==> src/rtl/alu_op_sequencer_if.sv <==
// alu_op_sequencer_if: request/result bundle between the ALU operand stage
// and its surroundings. The master side issues requests and consumes
// results; the slave side is the sequencer itself.
// With ALU_MULT_OVF_EN defined the bundle also carries mult_ovf.
interface alu_op_sequencer_if #(
    parameter int WIDTH   = 8,
    parameter int NUM_OPS = 7
);
    logic               in_valid;
    logic               in_ready;
    logic [2:0]         opcode;
    logic [WIDTH-1:0]   a;
    logic [WIDTH-1:0]   b;
    logic [WIDTH-1:0]   op_a;
    logic [WIDTH-1:0]   op_b;
    logic [NUM_OPS-1:0] sel;
    logic [WIDTH-1:0]   mult_result;
    logic               out_valid;
    logic               out_ready;
    logic               err_opcode;
`ifdef ALU_MULT_OVF_EN
    logic               mult_ovf;
`endif

`ifdef ALU_MULT_OVF_EN
    modport master (
        output in_valid, opcode, a, b, out_ready,
        input  in_ready, op_a, op_b, sel, mult_result, out_valid, err_opcode, mult_ovf
    );
    modport slave (
        input  in_valid, opcode, a, b, out_ready,
        output in_ready, op_a, op_b, sel, mult_result, out_valid, err_opcode, mult_ovf
    );
`else
    modport master (
        output in_valid, opcode, a, b, out_ready,
        input  in_ready, op_a, op_b, sel, mult_result, out_valid, err_opcode
    );
    modport slave (
        input  in_valid, opcode, a, b, out_ready,
        output in_ready, op_a, op_b, sel, mult_result, out_valid, err_opcode
    );
`endif
endinterface

==> src/rtl/alu_op_sequencer.sv <==
// alu_op_sequencer: accepts an opcode plus two operands, registers the
// operands for the logic/add/sub units, drives the one-hot output-mux
// select and runs a fixed-latency shift-add multiplier for MULT.
// Optional feature macro: ALU_MULT_OVF_EN (double-width accumulator and a
// mult_ovf flag for products that do not fit in WIDTH bits).
module alu_op_sequencer #(
    parameter int WIDTH   = 8,
    parameter int NUM_OPS = 7
) (
    input  logic              clk,
    input  logic              rst_n,
    alu_op_sequencer_if.slave bus
);

`ifdef ALU_MULT_OVF_EN
    localparam int ACC_W = 2 * WIDTH;
`else
    localparam int ACC_W = WIDTH;
`endif
    localparam int             CNT_W = $clog2(WIDTH + 1);
    localparam logic [CNT_W-1:0] LAST_ITER = CNT_W'(WIDTH - 1);

    typedef enum logic [1:0] {
        IDLE = 2'd0,
        EXEC = 2'd1,
        HOLD = 2'd2
    } state_t;

    state_t             state_q,       state_d;
    logic [WIDTH-1:0]   op_a_q,        op_a_d;
    logic [WIDTH-1:0]   op_b_q,        op_b_d;
    logic [NUM_OPS-1:0] sel_q,         sel_d;
    logic [WIDTH-1:0]   mult_result_q, mult_result_d;
    logic               out_valid_q,   out_valid_d;
    logic               err_opcode_q,  err_opcode_d;
    logic [ACC_W-1:0]   acc_q,         acc_d;
    logic [ACC_W-1:0]   mcand_q,       mcand_d;
    logic [WIDTH-1:0]   mplier_q,      mplier_d;
    logic [CNT_W-1:0]   cnt_q,         cnt_d;
    logic [ACC_W-1:0]   acc_sum;
`ifdef ALU_MULT_OVF_EN
    logic               mult_ovf_q,    mult_ovf_d;
`endif

    // Next-state and next-output logic for the IDLE -> (EXEC) -> HOLD flow.
    always_comb begin
        state_d       = state_q;
        op_a_d        = op_a_q;
        op_b_d        = op_b_q;
        sel_d         = sel_q;
        mult_result_d = mult_result_q;
        out_valid_d   = out_valid_q;
        err_opcode_d  = err_opcode_q;
        acc_d         = acc_q;
        mcand_d       = mcand_q;
        mplier_d      = mplier_q;
        cnt_d         = cnt_q;
`ifdef ALU_MULT_OVF_EN
        mult_ovf_d    = mult_ovf_q;
`endif
        acc_sum       = acc_q + (mplier_q[0] ? mcand_q : '0);

        unique case (state_q)
            IDLE: begin
                if (bus.in_valid) begin
                    op_a_d = bus.a;
                    op_b_d = bus.b;
                    case (bus.opcode)
                        3'd6: begin
                            sel_d    = NUM_OPS'(1) << 6;
                            acc_d    = '0;
                            mcand_d  = ACC_W'(bus.a);
                            mplier_d = bus.b;
                            cnt_d    = '0;
                            state_d  = EXEC;
                        end
                        3'd7: begin
                            sel_d        = '0;
                            err_opcode_d = 1'b1;
                            out_valid_d  = 1'b1;
                            state_d      = HOLD;
                        end
                        default: begin
                            sel_d       = NUM_OPS'(1) << bus.opcode;
                            out_valid_d = 1'b1;
                            state_d     = HOLD;
                        end
                    endcase
                end
            end
            EXEC: begin
                acc_d    = acc_sum;
                mcand_d  = mcand_q << 1;
                mplier_d = mplier_q >> 1;
                cnt_d    = cnt_q + CNT_W'(1);
                if (cnt_q == LAST_ITER) begin
                    mult_result_d = acc_sum[WIDTH-1:0];
                    out_valid_d   = 1'b1;
                    state_d       = HOLD;
`ifdef ALU_MULT_OVF_EN
                    mult_ovf_d    = (acc_sum[ACC_W-1:WIDTH] != '0);
`endif
                end
            end
            HOLD: begin
                if (bus.out_ready) begin
                    out_valid_d  = 1'b0;
                    sel_d        = '0;
                    err_opcode_d = 1'b0;
                    state_d      = IDLE;
`ifdef ALU_MULT_OVF_EN
                    mult_ovf_d   = 1'b0;
`endif
                end
            end
            default: begin
                state_d = IDLE;
            end
        endcase
    end

    // All state and registered outputs; async reset discards any partial product.
    always_ff @(posedge clk or negedge rst_n) begin
        if (!rst_n) begin
            state_q       <= IDLE;
            op_a_q        <= '0;
            op_b_q        <= '0;
            sel_q         <= '0;
            mult_result_q <= '0;
            out_valid_q   <= 1'b0;
            err_opcode_q  <= 1'b0;
            acc_q         <= '0;
            mcand_q       <= '0;
            mplier_q      <= '0;
            cnt_q         <= '0;
`ifdef ALU_MULT_OVF_EN
            mult_ovf_q    <= 1'b0;
`endif
        end else begin
            state_q       <= state_d;
            op_a_q        <= op_a_d;
            op_b_q        <= op_b_d;
            sel_q         <= sel_d;
            mult_result_q <= mult_result_d;
            out_valid_q   <= out_valid_d;
            err_opcode_q  <= err_opcode_d;
            acc_q         <= acc_d;
            mcand_q       <= mcand_d;
            mplier_q      <= mplier_d;
            cnt_q         <= cnt_d;
`ifdef ALU_MULT_OVF_EN
            mult_ovf_q    <= mult_ovf_d;
`endif
        end
    end

    assign bus.in_ready    = (state_q == IDLE);
    assign bus.op_a        = op_a_q;
    assign bus.op_b        = op_b_q;
    assign bus.sel         = sel_q;
    assign bus.mult_result = mult_result_q;
    assign bus.out_valid   = out_valid_q;
    assign bus.err_opcode  = err_opcode_q;
`ifdef ALU_MULT_OVF_EN
    assign bus.mult_ovf    = mult_ovf_q;
`endif

endmodule

==> src/flat_wrapper.sv <==
// flat-port wrapper written by rule: the top's interface ports become plain ports
module alu_op_sequencer_flat 
#(
    parameter int WIDTH   = 8,
    parameter int NUM_OPS = 7
)
  (clk, rst_n, bus_in_valid, bus_opcode, bus_a, bus_b, bus_out_ready, bus_in_ready, bus_op_a, bus_op_b, bus_sel, bus_mult_result, bus_out_valid, bus_err_opcode);
  alu_op_sequencer_if #(.WIDTH(WIDTH), .NUM_OPS(NUM_OPS)) bus_i ();
  input  logic clk;
  input  logic rst_n;
  input wire logic [$bits(bus_i.in_valid)-1:0] bus_in_valid;
  input wire logic [$bits(bus_i.opcode)-1:0] bus_opcode;
  input wire logic [$bits(bus_i.a)-1:0] bus_a;
  input wire logic [$bits(bus_i.b)-1:0] bus_b;
  input wire logic [$bits(bus_i.out_ready)-1:0] bus_out_ready;
  output wire logic [$bits(bus_i.in_ready)-1:0] bus_in_ready;
  output wire logic [$bits(bus_i.op_a)-1:0] bus_op_a;
  output wire logic [$bits(bus_i.op_b)-1:0] bus_op_b;
  output wire logic [$bits(bus_i.sel)-1:0] bus_sel;
  output wire logic [$bits(bus_i.mult_result)-1:0] bus_mult_result;
  output wire logic [$bits(bus_i.out_valid)-1:0] bus_out_valid;
  output wire logic [$bits(bus_i.err_opcode)-1:0] bus_err_opcode;
  assign bus_i.in_valid = bus_in_valid;
  assign bus_i.opcode = bus_opcode;
  assign bus_i.a = bus_a;
  assign bus_i.b = bus_b;
  assign bus_i.out_ready = bus_out_ready;
  assign bus_in_ready = bus_i.in_ready;
  assign bus_op_a = bus_i.op_a;
  assign bus_op_b = bus_i.op_b;
  assign bus_sel = bus_i.sel;
  assign bus_mult_result = bus_i.mult_result;
  assign bus_out_valid = bus_i.out_valid;
  assign bus_err_opcode = bus_i.err_opcode;
  alu_op_sequencer #(.WIDTH(WIDTH), .NUM_OPS(NUM_OPS)) u_core (.clk(clk), .rst_n(rst_n), .bus(bus_i));
endmodule
==> config.mk <==
export PLATFORM = asap7
export DESIGN_NAME = alu_op_sequencer_flat
export DESIGN_NICKNAME = d
export VERILOG_FILES = /design/src/rtl/alu_op_sequencer_if.sv /design/src/rtl/alu_op_sequencer.sv /design/src/flat_wrapper.sv
export SDC_FILE = /design/constraint.sdc
export NUM_CORES = 1
export LEC_CHECK = 0
export BUFFER_PORTS_ARGS = -buffer_cell BUFx4_ASAP7_75t_R
export CORE_MARGIN = 1
export CORE_UTILIZATION = 35
export CORNER = TC
export DETAILED_ROUTE_END_ITERATION = 12
export GPL_TIMING_DRIVEN = 0
export SETUP_SLACK_MARGIN = 10.0
export SYNTH_ARGS = -nofsm -noshare
export SYNTH_HDL_FRONTEND = slang
export SYNTH_SLANG_ARGS = --single-unit
==> constraint.sdc <==
# times in ps, capacitances in fF
create_clock -name clk -period 440 [get_ports clk]
set_input_delay 88 -clock clk [delete_from_list [all_inputs] [get_ports clk]]
set_output_delay 88 -clock clk [all_outputs]
set_load 3 [all_outputs]
==> results of run 1 <==
[placed cells by master, fill, tap and decap left out, drive strengths merged]
master	count
BUF	87
OAI21	13
OA211	14
TIEHI	63
OAI22	3
NOR2	16
XNOR2	13
OR2	8
DFFASRHQN	63
AO32	4
FA	1
OA21	12
INV	48
MAJ	5
AO21	33
OR3	6
OR5	6
AND3	6
AO221	1
AND4	2
AOI21	16
XOR2	3
OA22	3
AND2	19
NAND2	22
[registers in the layout, indices dropped and copies added (netlist names)]
| name | flops |
|---|---|
| u_core.bus.sel | 7 |
| u_core.bus.err_opcode | 1 |
| u_core.mplier_q | 8 |
| u_core.bus.mult_result | 8 |
| u_core.acc_q | 8 |
| u_core.bus.out_valid | 1 |
| u_core.bus.op_b | 8 |
| u_core.cnt_q | 4 |
| u_core.state_q | 2 |
| u_core.mcand_q | 8 |
| u_core.bus.op_a | 8 |
[routing by layer]
metal	global-route usage, %	wire length, µm
M4	2.30	74
M2	14.2	378
M3	11.8	449
M7	0	0
M5	2.42	35
M6	0	0
[final cells by class]
type                    count  area, µm²
repair buffers             56       5.72
well taps                  86       2.51
fillers                   721       75.0
clock buffers              14       1.55
plain buffers              17       1.36
multi-input cells         206       21.8
tie cells                  63       2.76
inverters                  48       2.11
flip-flops and latches     63       23.9
[worst paths after layout]
check                                            end  slack, ps  cells after the start
max                                  u_core.acc_q[6]         47                     11
max reg2reg                          u_core.acc_q[6]         47                     11
min                        u_core.bus.mult_result[6]         50                      1
min in group clk                   u_core.bus.sel[2]         56                      1
min reg2reg                        u_core.bus.sel[2]         56                      1
max in group asynchronous         u_core.mplier_q[4]        343                      1
[cells in the mapped netlist (all sizes together)]
library cell | count | area (µm²)
AO221 | 1 | 0.160
AO21 | 33 | 2.92
AND4 | 2 | 0.204
NAND2 | 22 | 1.92
OAI21 | 13 | 1.52
XOR2 | 3 | 0.481
MAJ | 5 | 0.656
AOI21 | 16 | 1.87
BUF | 17 | 1.36
OA211 | 14 | 1.63
OR5 | 6 | 0.700
OR3 | 6 | 0.525
AND2 | 19 | 1.66
AO32 | 4 | 0.467
TIEHI | 1 | 0.0437
DFFASRHQN | 63 | 23.9
OA21 | 12 | 1.22
XNOR2 | 13 | 2.13
OA22 | 3 | 0.437
INV | 48 | 2.11
OAI22 | 3 | 0.437
AND3 | 6 | 0.525
OR2 | 8 | 0.700
NOR2 | 16 | 1.40
FA | 1 | 0.204
[kinds of logic (layout without fill, tap and decap cells)]
| family | Yosys count | after routing | share of synthesized area [%] |
|---|---|---|---|
| compound gates | 99 | 99 | 21.7 |
| xor+xnor | 16 | 16 | 5.31 |
| fa+ha+maj | 6 | 6 | 1.75 |
| buf+inv | 65 | 135 | 7.06 |
| flops | 63 | 63 | 48.6 |
| other cells | 1 | 63 | 0.0890 |
| simple gates | 85 | 85 | 15.5 |
[power groups by stage]
stage	registers (mW)	logic [mW]	clock network [mW]
after floorplan	0.297	0.353	0
after global placement	0.303	0.442	0
after detailed placement	0.304	0.446	0
after CTS	0.300	0.447	0.120
after global routing	0.304	0.466	0.126
final	0.299	0.443	0.119
==> flow_metrics.tcl, run 1 <==
set metrics [dict create \
    p_seq_share_pct 34.7 \
    relSlewSlack_pct 48.6 \
    clk_pin_slew_ps 20 \
    rsz0062_at_grt "no" \
    dpl.hpwl_um 696 \
    cts_tree "done" \
    finalCritPeriodShare_pct 89.2 \
    die_y_um 13.9 \
    cp-start-kind "register" \
    critical_path.max_stage_delay_ps 60 \
    ys_types 30 \
    rows 43 \
    cp_cell_sequence "BUFx4f > BUFx2 > OR3x1 > FAx1 > INVx1 > AO221x2 > OA21x2 > OA21x2 > OA22x2 > XOR2x2 > OAI22x1" \
    antenna_cells 0 \
    postPlaceCellArea_um2 60.1 \
    grt_pass1_wl_um 1550 \
    cpLargestDelayFamily "compound AO/OA/AOI/OAI gates" \
    via_per_inst 6.16 \
    cpMostUsedCell "OA21x2" \
    clkLatencyLatePin_ps 60 \
    final_nets 488 \
    grt_pass1_vias 3286 \
    cts_resized 0 \
    finalSetupTns_ps 0 \
    postLayoutCellArea_um2 61.6 \
    cts_root_buf "BUFx4" \
    cts_setup_buffers 0 \
    dr.pass1.iters 3 \
    fin_ws_ps 47.4 \
    clk_path_buf_depth 2 \
    startpoint "u_core.mplier_q[0]" \
    grt_max_degree 64 \
    yosys_warnings 1 \
    coreArea_um2 137 \
    critPathKind "reg2reg" \
    wire_per_inst_um 1.69 \
    syn_inst 335 \
    place_inst 539 \
    required_ps 480 \
    syn_area_um2 49.2 \
    overflow 0 \
    cts.sinks 63 \
    ant_nets 0 \
    ys_seq_area_share_pct 48.6 \
    worstPathMaxFanout 10 \
    cp_slowest_cell "DFFASRHQNx1" \
    die_w_um 13.9 \
    end_kind "register" \
    skew_ps 3.32 \
    p_per_area_nw_per_um2 14000 \
    cp_data_arrival_time_ps 432 \
    globalplace.congestion 0.517 \
    p_leak_nw 44.9 \
    synth-seq-cells 63 \
    final_cells 553 \
    r2r_start "u_core.mplier_q[0]" \
    postCtsHoldBufs 0 \
    htreeDepth 3 \
    ios 57 \
    clockPowerShare_pct 13.8 \
    max_cap_violations 0 \
    avgSynthCellArea_um2 0.147 \
    worst_pin_slew_ps 164 \
    vias 3406 \
    switchingPower_mw 0.325 \
    power.share.combinational_pct 51.5 \
    first_iter_violations 69 \
    ir_drop_mv 3.44 \
    final-hold-violation-count 0 \
    critPathBufInv 3 \
    grt_util_all_layers_pct 6.23 \
    power_switching_share_pct 37.7 \
    fmax_ghz 2.55 \
    fin_crit_ps 393 \
    port_buffers 56 \
    areaGrowthSynthToFinish_pct 25.4 \
    final-setup-viol-count 0 \
    p_total_mw 0.861 \
    drive_gt1_share_pct 35.3 \
    wl_um 937 \
    dieArea_um2 192 \
    timing.hold.ws_ps 50.0 \
    cts_buffers 9 \
    status "complete, no violations" \
    hold_class "in2async" \
    initial_core_util_pct 36.0 \
    drv_slew 0 \
    place_worst_setup_slack_ps 48.6 \
    p_int_mw 0.536 \
    post-route-util_pct 45.1 \
    drcViolationCount 0 \
]
(Power assumes the default switching activity.)
==> run 2: changes to the inputs <==
CORE_MARGIN = 1.2   (was 1)
REMOVE_ABC_BUFFERS = 1   (was unset)
==> flow_metrics.tcl, run 2 (same netlist as run 1, synthesis figures left out) <==
set metrics [dict create \
    worst_pin_slew_ps 221 \
    rrSetupSlack_ps 35 \
    cts_resized 0 \
    clkLatencyLatePin_ps 62 \
    post-route-util_pct 44.6 \
    grt_max_degree 64 \
    finalSetupTns_ps 0 \
    die_w_um 14.3 \
    via_per_inst 6.12 \
    cp_cell_sequence "OR3x1 > FAx1 > INVx1 > AO221x2 > OA21x2 > OA21x2 > OA22x2 > XOR2x2 > OAI22x1" \
    skew_ps 3.48 \
    final-hold-violation-count 0 \
    worstPathMaxFanout 17 \
    die_y_um 14.3 \
    cts_tree "done" \
    max_cap_violations 0 \
    clk_path_buf_depth 2 \
    wl_um 886 \
    grt_pass1_wl_um 1460 \
    final_cell_mix "BUFx4 (65), DFFASRHQNx1 (63), TIEHIx1 (63)" \
    critical_path.max_stage_delay_ps 118 \
    postCtsHoldBufs 0 \
    final_cells 540 \
    place_inst 524 \
    globalplace.congestion 0.526 \
    critPathKind "reg2reg" \
    drcViolationCount 0 \
    end_kind "register" \
    required_ps 479 \
    rsz0062_at_grt "no" \
    drive_gt1_share_pct 33.5 \
    layout_commonest_cell "BUFx4" \
    dieArea_um2 203 \
    ant_nets 0 \
    finalCritPeriodShare_pct 92.0 \
    areaGrowthSynthToFinish_pct 24.1 \
    ios 57 \
    hold_class "in2async" \
    p_per_area_nw_per_um2 14200 \
    relSlewSlack_pct 31.0 \
    grt_pass1_vias 3188 \
    coreArea_um2 137 \
    overflow 0 \
    cts_setup_buffers 0 \
    cp_slowest_cell "DFFASRHQNx1" \
    htreeDepth 3 \
    cp-start-kind "register" \
    final-setup-viol-count 0 \
    drv_slew 0 \
    fmax_ghz 2.47 \
    grt_util_all_layers_pct 5.39 \
    first_iter_violations 69 \
    rows 43 \
    cpMostUsedCell "OA21x2" \
    port_buffers 56 \
    final_nets 473 \
    antenna_cells 0 \
    dpl.hpwl_um 638 \
    status "complete, no violations" \
    cts_buffers 9 \
    dr.pass1.iters 4 \
    cts_root_buf "BUFx4" \
    clk_pin_slew_ps 21 \
    cp_data_arrival_time_ps 444 \
    vias 3307 \
    cts.sinks 63 \
    p_leak_nw 44.5 \
    wire_per_inst_um 1.64 \
    ir_drop_mv 3.44 \
    fin_crit_ps 405 \
    initial_core_util_pct 36.0 \
    timing.hold.ws_ps 51.1 \
]
## run 2: cell types whose count changed in the layout (fill, tap and decap cells not counted), sizes merged
| cell | change |
|---|---|
| BUF | -14 |
| INV | +1 |
## run 2: critical path, delay by kind of cell (launching register included)
family,cells,cell delay [ps]
AOI/OAI and AO/OA,5,124
xor gates and xnor gates,1,31
adders and majority gates,1,32
buffers and inverters,1,23
DFF,1,118
and+or+nand+nor,1,52
## run 2: area by class of cell
type,count,area (µm²)
fill,735,75.7
timing repair buffer,58,6.07
tap,86,2.51
inverter,48,2.11
tie,63,2.76
multi-input combinational,206,21.8
clock buffer,15,1.85
clock inverter,1,0.0729
sequential,63,23.9
## run 2: power breakdown
part	switching [mW]	internal, mW
Clock	0.0598	0.0779
Combinational	0.192	0.219
Sequential	0.0708	0.246
## run 2: final timing paths
path,startpoint,endpoint,cells past startpoint
max in group asynchronous,rst_n,u_core.acc_q[7],1
min in group clk,u_core.bus.sel[1],u_core.bus.sel[1],1
setup reg to reg,u_core.mplier_q[0],u_core.acc_q[6],9
hold reg to reg,u_core.bus.sel[1],u_core.bus.sel[1],1
hold / removal,rst_n,u_core.bus.op_a[1],1
setup / recovery,u_core.mplier_q[0],u_core.acc_q[6],9
## run 2: per-stage QoR
stage / power, mW / cell area [µm²] / setup WS, ps
final: 0.866 / 61.0 / 35.3
after global routing: 0.900 / 61.0 / 23.9
after CTS: 0.872 / 61.0 / 36.1
after detailed placement: 0.735 / 59.1 / 42.3
after global placement: 0.730 / 58.7 / -96.2
after floorplan: 0.635 / 50.5 / -25.9
## run 2: metal layers
layer / share of wire [%] / track usage (%) / wire length [µm] / vias up
M1: - / - / - / 1269
M2: 42 / 11.5 / 370 / 1868
M3: 47 / 10.4 / 417 / 126
M4: 6.1 / 1.73 / 54 / 44
M5: 4.9 / 2.80 / 43 / 0
M6: 0 / 0 / 0 / 0
M7: 0 / 0 / 0 / -
==> run 3: changes to the inputs <==
ABC_AREA = 1   (was unset)
==> flow_metrics.tcl, run 3 <==
set metrics [dict create \
    final-hold-violation-count 0 \
    first_iter_violations 108 \
    ios 57 \
    final_nets 510 \
    syn_area_um2 51.4 \
    grt_pass1_wl_um 1610 \
    areaGrowthSynthToFinish_pct 21.6 \
    fin_ws_ps 58.9 \
    status "complete, no violations" \
    cts_resized 0 \
    final_cells 577 \
    fin_crit_ps 381 \
    postPlaceCellArea_um2 60.9 \
    wire_per_inst_um 1.71 \
    p_total_mw 0.816 \
    clkLatencyLatePin_ps 62 \
    globalplace.congestion 0.523 \
    grt_max_degree 64 \
    rows 44 \
    synth-seq-cells 63 \
    drive_gt1_share_pct 21.9 \
    final_cell_mix "BUFx4 (65), DFFASRHQNx1 (63), TIEHIx1 (63)" \
    grt.busiest_layer "M2" \
    yosys_warnings 1 \
    route.m4.wl_um 85 \
    ys.flop_type "DFFASRHQNx1" \
    nFillCells 741 \
    layout_commonest_cell "BUFx4" \
    cts_setup_buffers 0 \
    ant_nets 0 \
    ir_drop_mv 2.40 \
    skew_ps 4.67 \
    cts_buffers 9 \
    cts_root_buf "BUFx4" \
    worst_pin_slew_ps 198 \
    finalCritPeriodShare_pct 86.6 \
    post-route-util_pct 43.7 \
    htreeDepth 3 \
    final-setup-viol-count 0 \
    ys_seq_area_share_pct 46.4 \
    wl_um 985 \
    coreArea_um2 143 \
    required_ps 480 \
    avgSynthCellArea_um2 0.138 \
    die_w_um 14.5 \
    cts.sinks 63 \
    vias 3499 \
    clk_pin_slew_ps 21 \
    p_per_area_nw_per_um2 13000 \
    yosys.area.top_type "DFFASRHQNx1" \
    via_per_inst 6.06 \
    finalSetupTns_ps 0 \
    netlist_top_cells_area "DFFASRHQNx1 (46%), AO21x1 (9.0%), NOR2x1 (8.3%), INVx1 (5.2%), OAI21x1 (5.0%)" \
    critPathKind "reg2reg" \
    drcViolationCount 0 \
    relSlewSlack_pct 38.0 \
    max_cap_violations 0 \
    critical_path.max_stage_delay_ps 142 \
    postCtsHoldBufs 0 \
    die_y_um 14.5 \
    initial_core_util_pct 35.9 \
    dr.pass1.iters 3 \
    grtUsagem3_pct 11.5 \
    syn_inst 373 \
    grt_util_all_layers_pct 5.98 \
    cp_cell_sequence "NOR2x1 > NAND2x2 > FAx1 > INVx1 > NOR3x1 > INVx2 > NAND2x1 > XOR2x2 > OAI21x1" \
    rsz0062_at_grt "no" \
    async_flop_share_pct 100 \
    grt_use_m4_pct 2.41 \
    worstPathMaxFanout 15 \
    m2_usage_pct 13.2 \
    cp_slowest_cell "DFFASRHQNx1" \
    place_worst_setup_slack_ps 58.4 \
    postLayoutCellArea_um2 62.5 \
    hold_class "in2reg" \
    drv_slew 0 \
    dieArea_um2 211 \
    overflow 0 \
    dpl.hpwl_um 694 \
    cp_data_arrival_time_ps 421 \
    fmax_ghz 2.62 \
    synth_top_area_share_pct 46.4 \
    wl_m3_um 472 \
    yosysMostFrequentCell "DFFASRHQNx1" \
    grt_pass1_vias 3341 \
    end_kind "register" \
    port_buffers 56 \
    ys_types 35 \
    cp-start-kind "register" \
    antenna_cells 0 \
    ys_top_cells_by_count "DFFASRHQNx1 (63), INVx1 (61), AO21x1 (53)" \
    cts_tree "done" \
    wl_m2_um 394 \
    place_inst 563 \
    p_leak_nw 43.3 \
    timing.hold.ws_ps 41.2 \
    clk_path_buf_depth 2 \
]
run 3: cell types whose count changed after synthesis, sizes merged, moves of 7 or more:
cell   delta
OA21      -7
XNOR2    -11
OR2       -7
INV      +21
AND3     +12
NOR2     +37
OAI21     +9
OA211    -12
AND2     -14
AO21     +21
run 3: critical path: cells and delay by family (launching register included):
kind | cells | cell delay (ps)
simple gates | 4 | 116
xor+xnor | 1 | 29
compound gates | 1 | 13
buf+inv | 2 | 34
flops | 1 | 142
fa+ha+maj | 1 | 22
run 3: path summary, 6_finish.rpt:
kind | startpoint | to | slack, ps | cells after the start
worst max-delay path | u_core.mplier_q[0] | u_core.acc_q[4] | 59 | 9
worst min-delay path | bus_out_ready | u_core.bus.out_valid | 41 | 2
worst max register to register | u_core.mplier_q[0] | u_core.acc_q[4] | 59 | 9
worst min register to register | u_core.bus.sel[3] | u_core.bus.sel[3] | 57 | 1
max in group asynchronous | rst_n | u_core.acc_q[7] | 347 | 1
min in group asynchronous | rst_n | u_core.bus.mult_result[4] | 48 | 1
run 3: logic make-up (layout without fill, tap and decap cells):
family / Yosys count / in the layout / synth area share [%]
XOR/XNOR: 10 / 10 / 3.20
buffers and inverters: 85 / 139 / 8.99
AND/OR/NAND/NOR: 114 / 114 / 21.5
flip-flops: 63 / 63 / 46.4
other: 1 / 63 / 0.0851
adder cells (fa/ha/maj): 1 / 1 / 0.397
AO/OA/AOI/OAI: 99 / 99 / 19.4
run 3: cell type report:
cell class | count | area (µm²) | area share [%]
inverter | 69 | 3.13 | 5.01
sequential | 63 | 23.9 | 38.2
clock buffer | 14 | 1.62 | 2.59
timing repair buffer | 56 | 5.72 | 9.14
multi-input combinational | 224 | 22.9 | 36.6
tie | 63 | 2.76 | 4.41
tap | 88 | 2.57 | 4.10
run 3: per-layer routing:
metal | part of all wire [%] | up-vias
M7 | 0 | -
M6 | 0 | 0
M5 | 3.2 | 0
M4 | 8.6 | 39
M3 | 48 | 175
M2 | 40 | 1944
M1 | - | 1341
run 3: report_power, final:
part | internal, mW | switching, mW | total (mW)
Sequential | 0.235 | 0.0614 | 0.297
Clock | 0.0656 | 0.0572 | 0.123
Combinational | 0.174 | 0.222 | 0.396
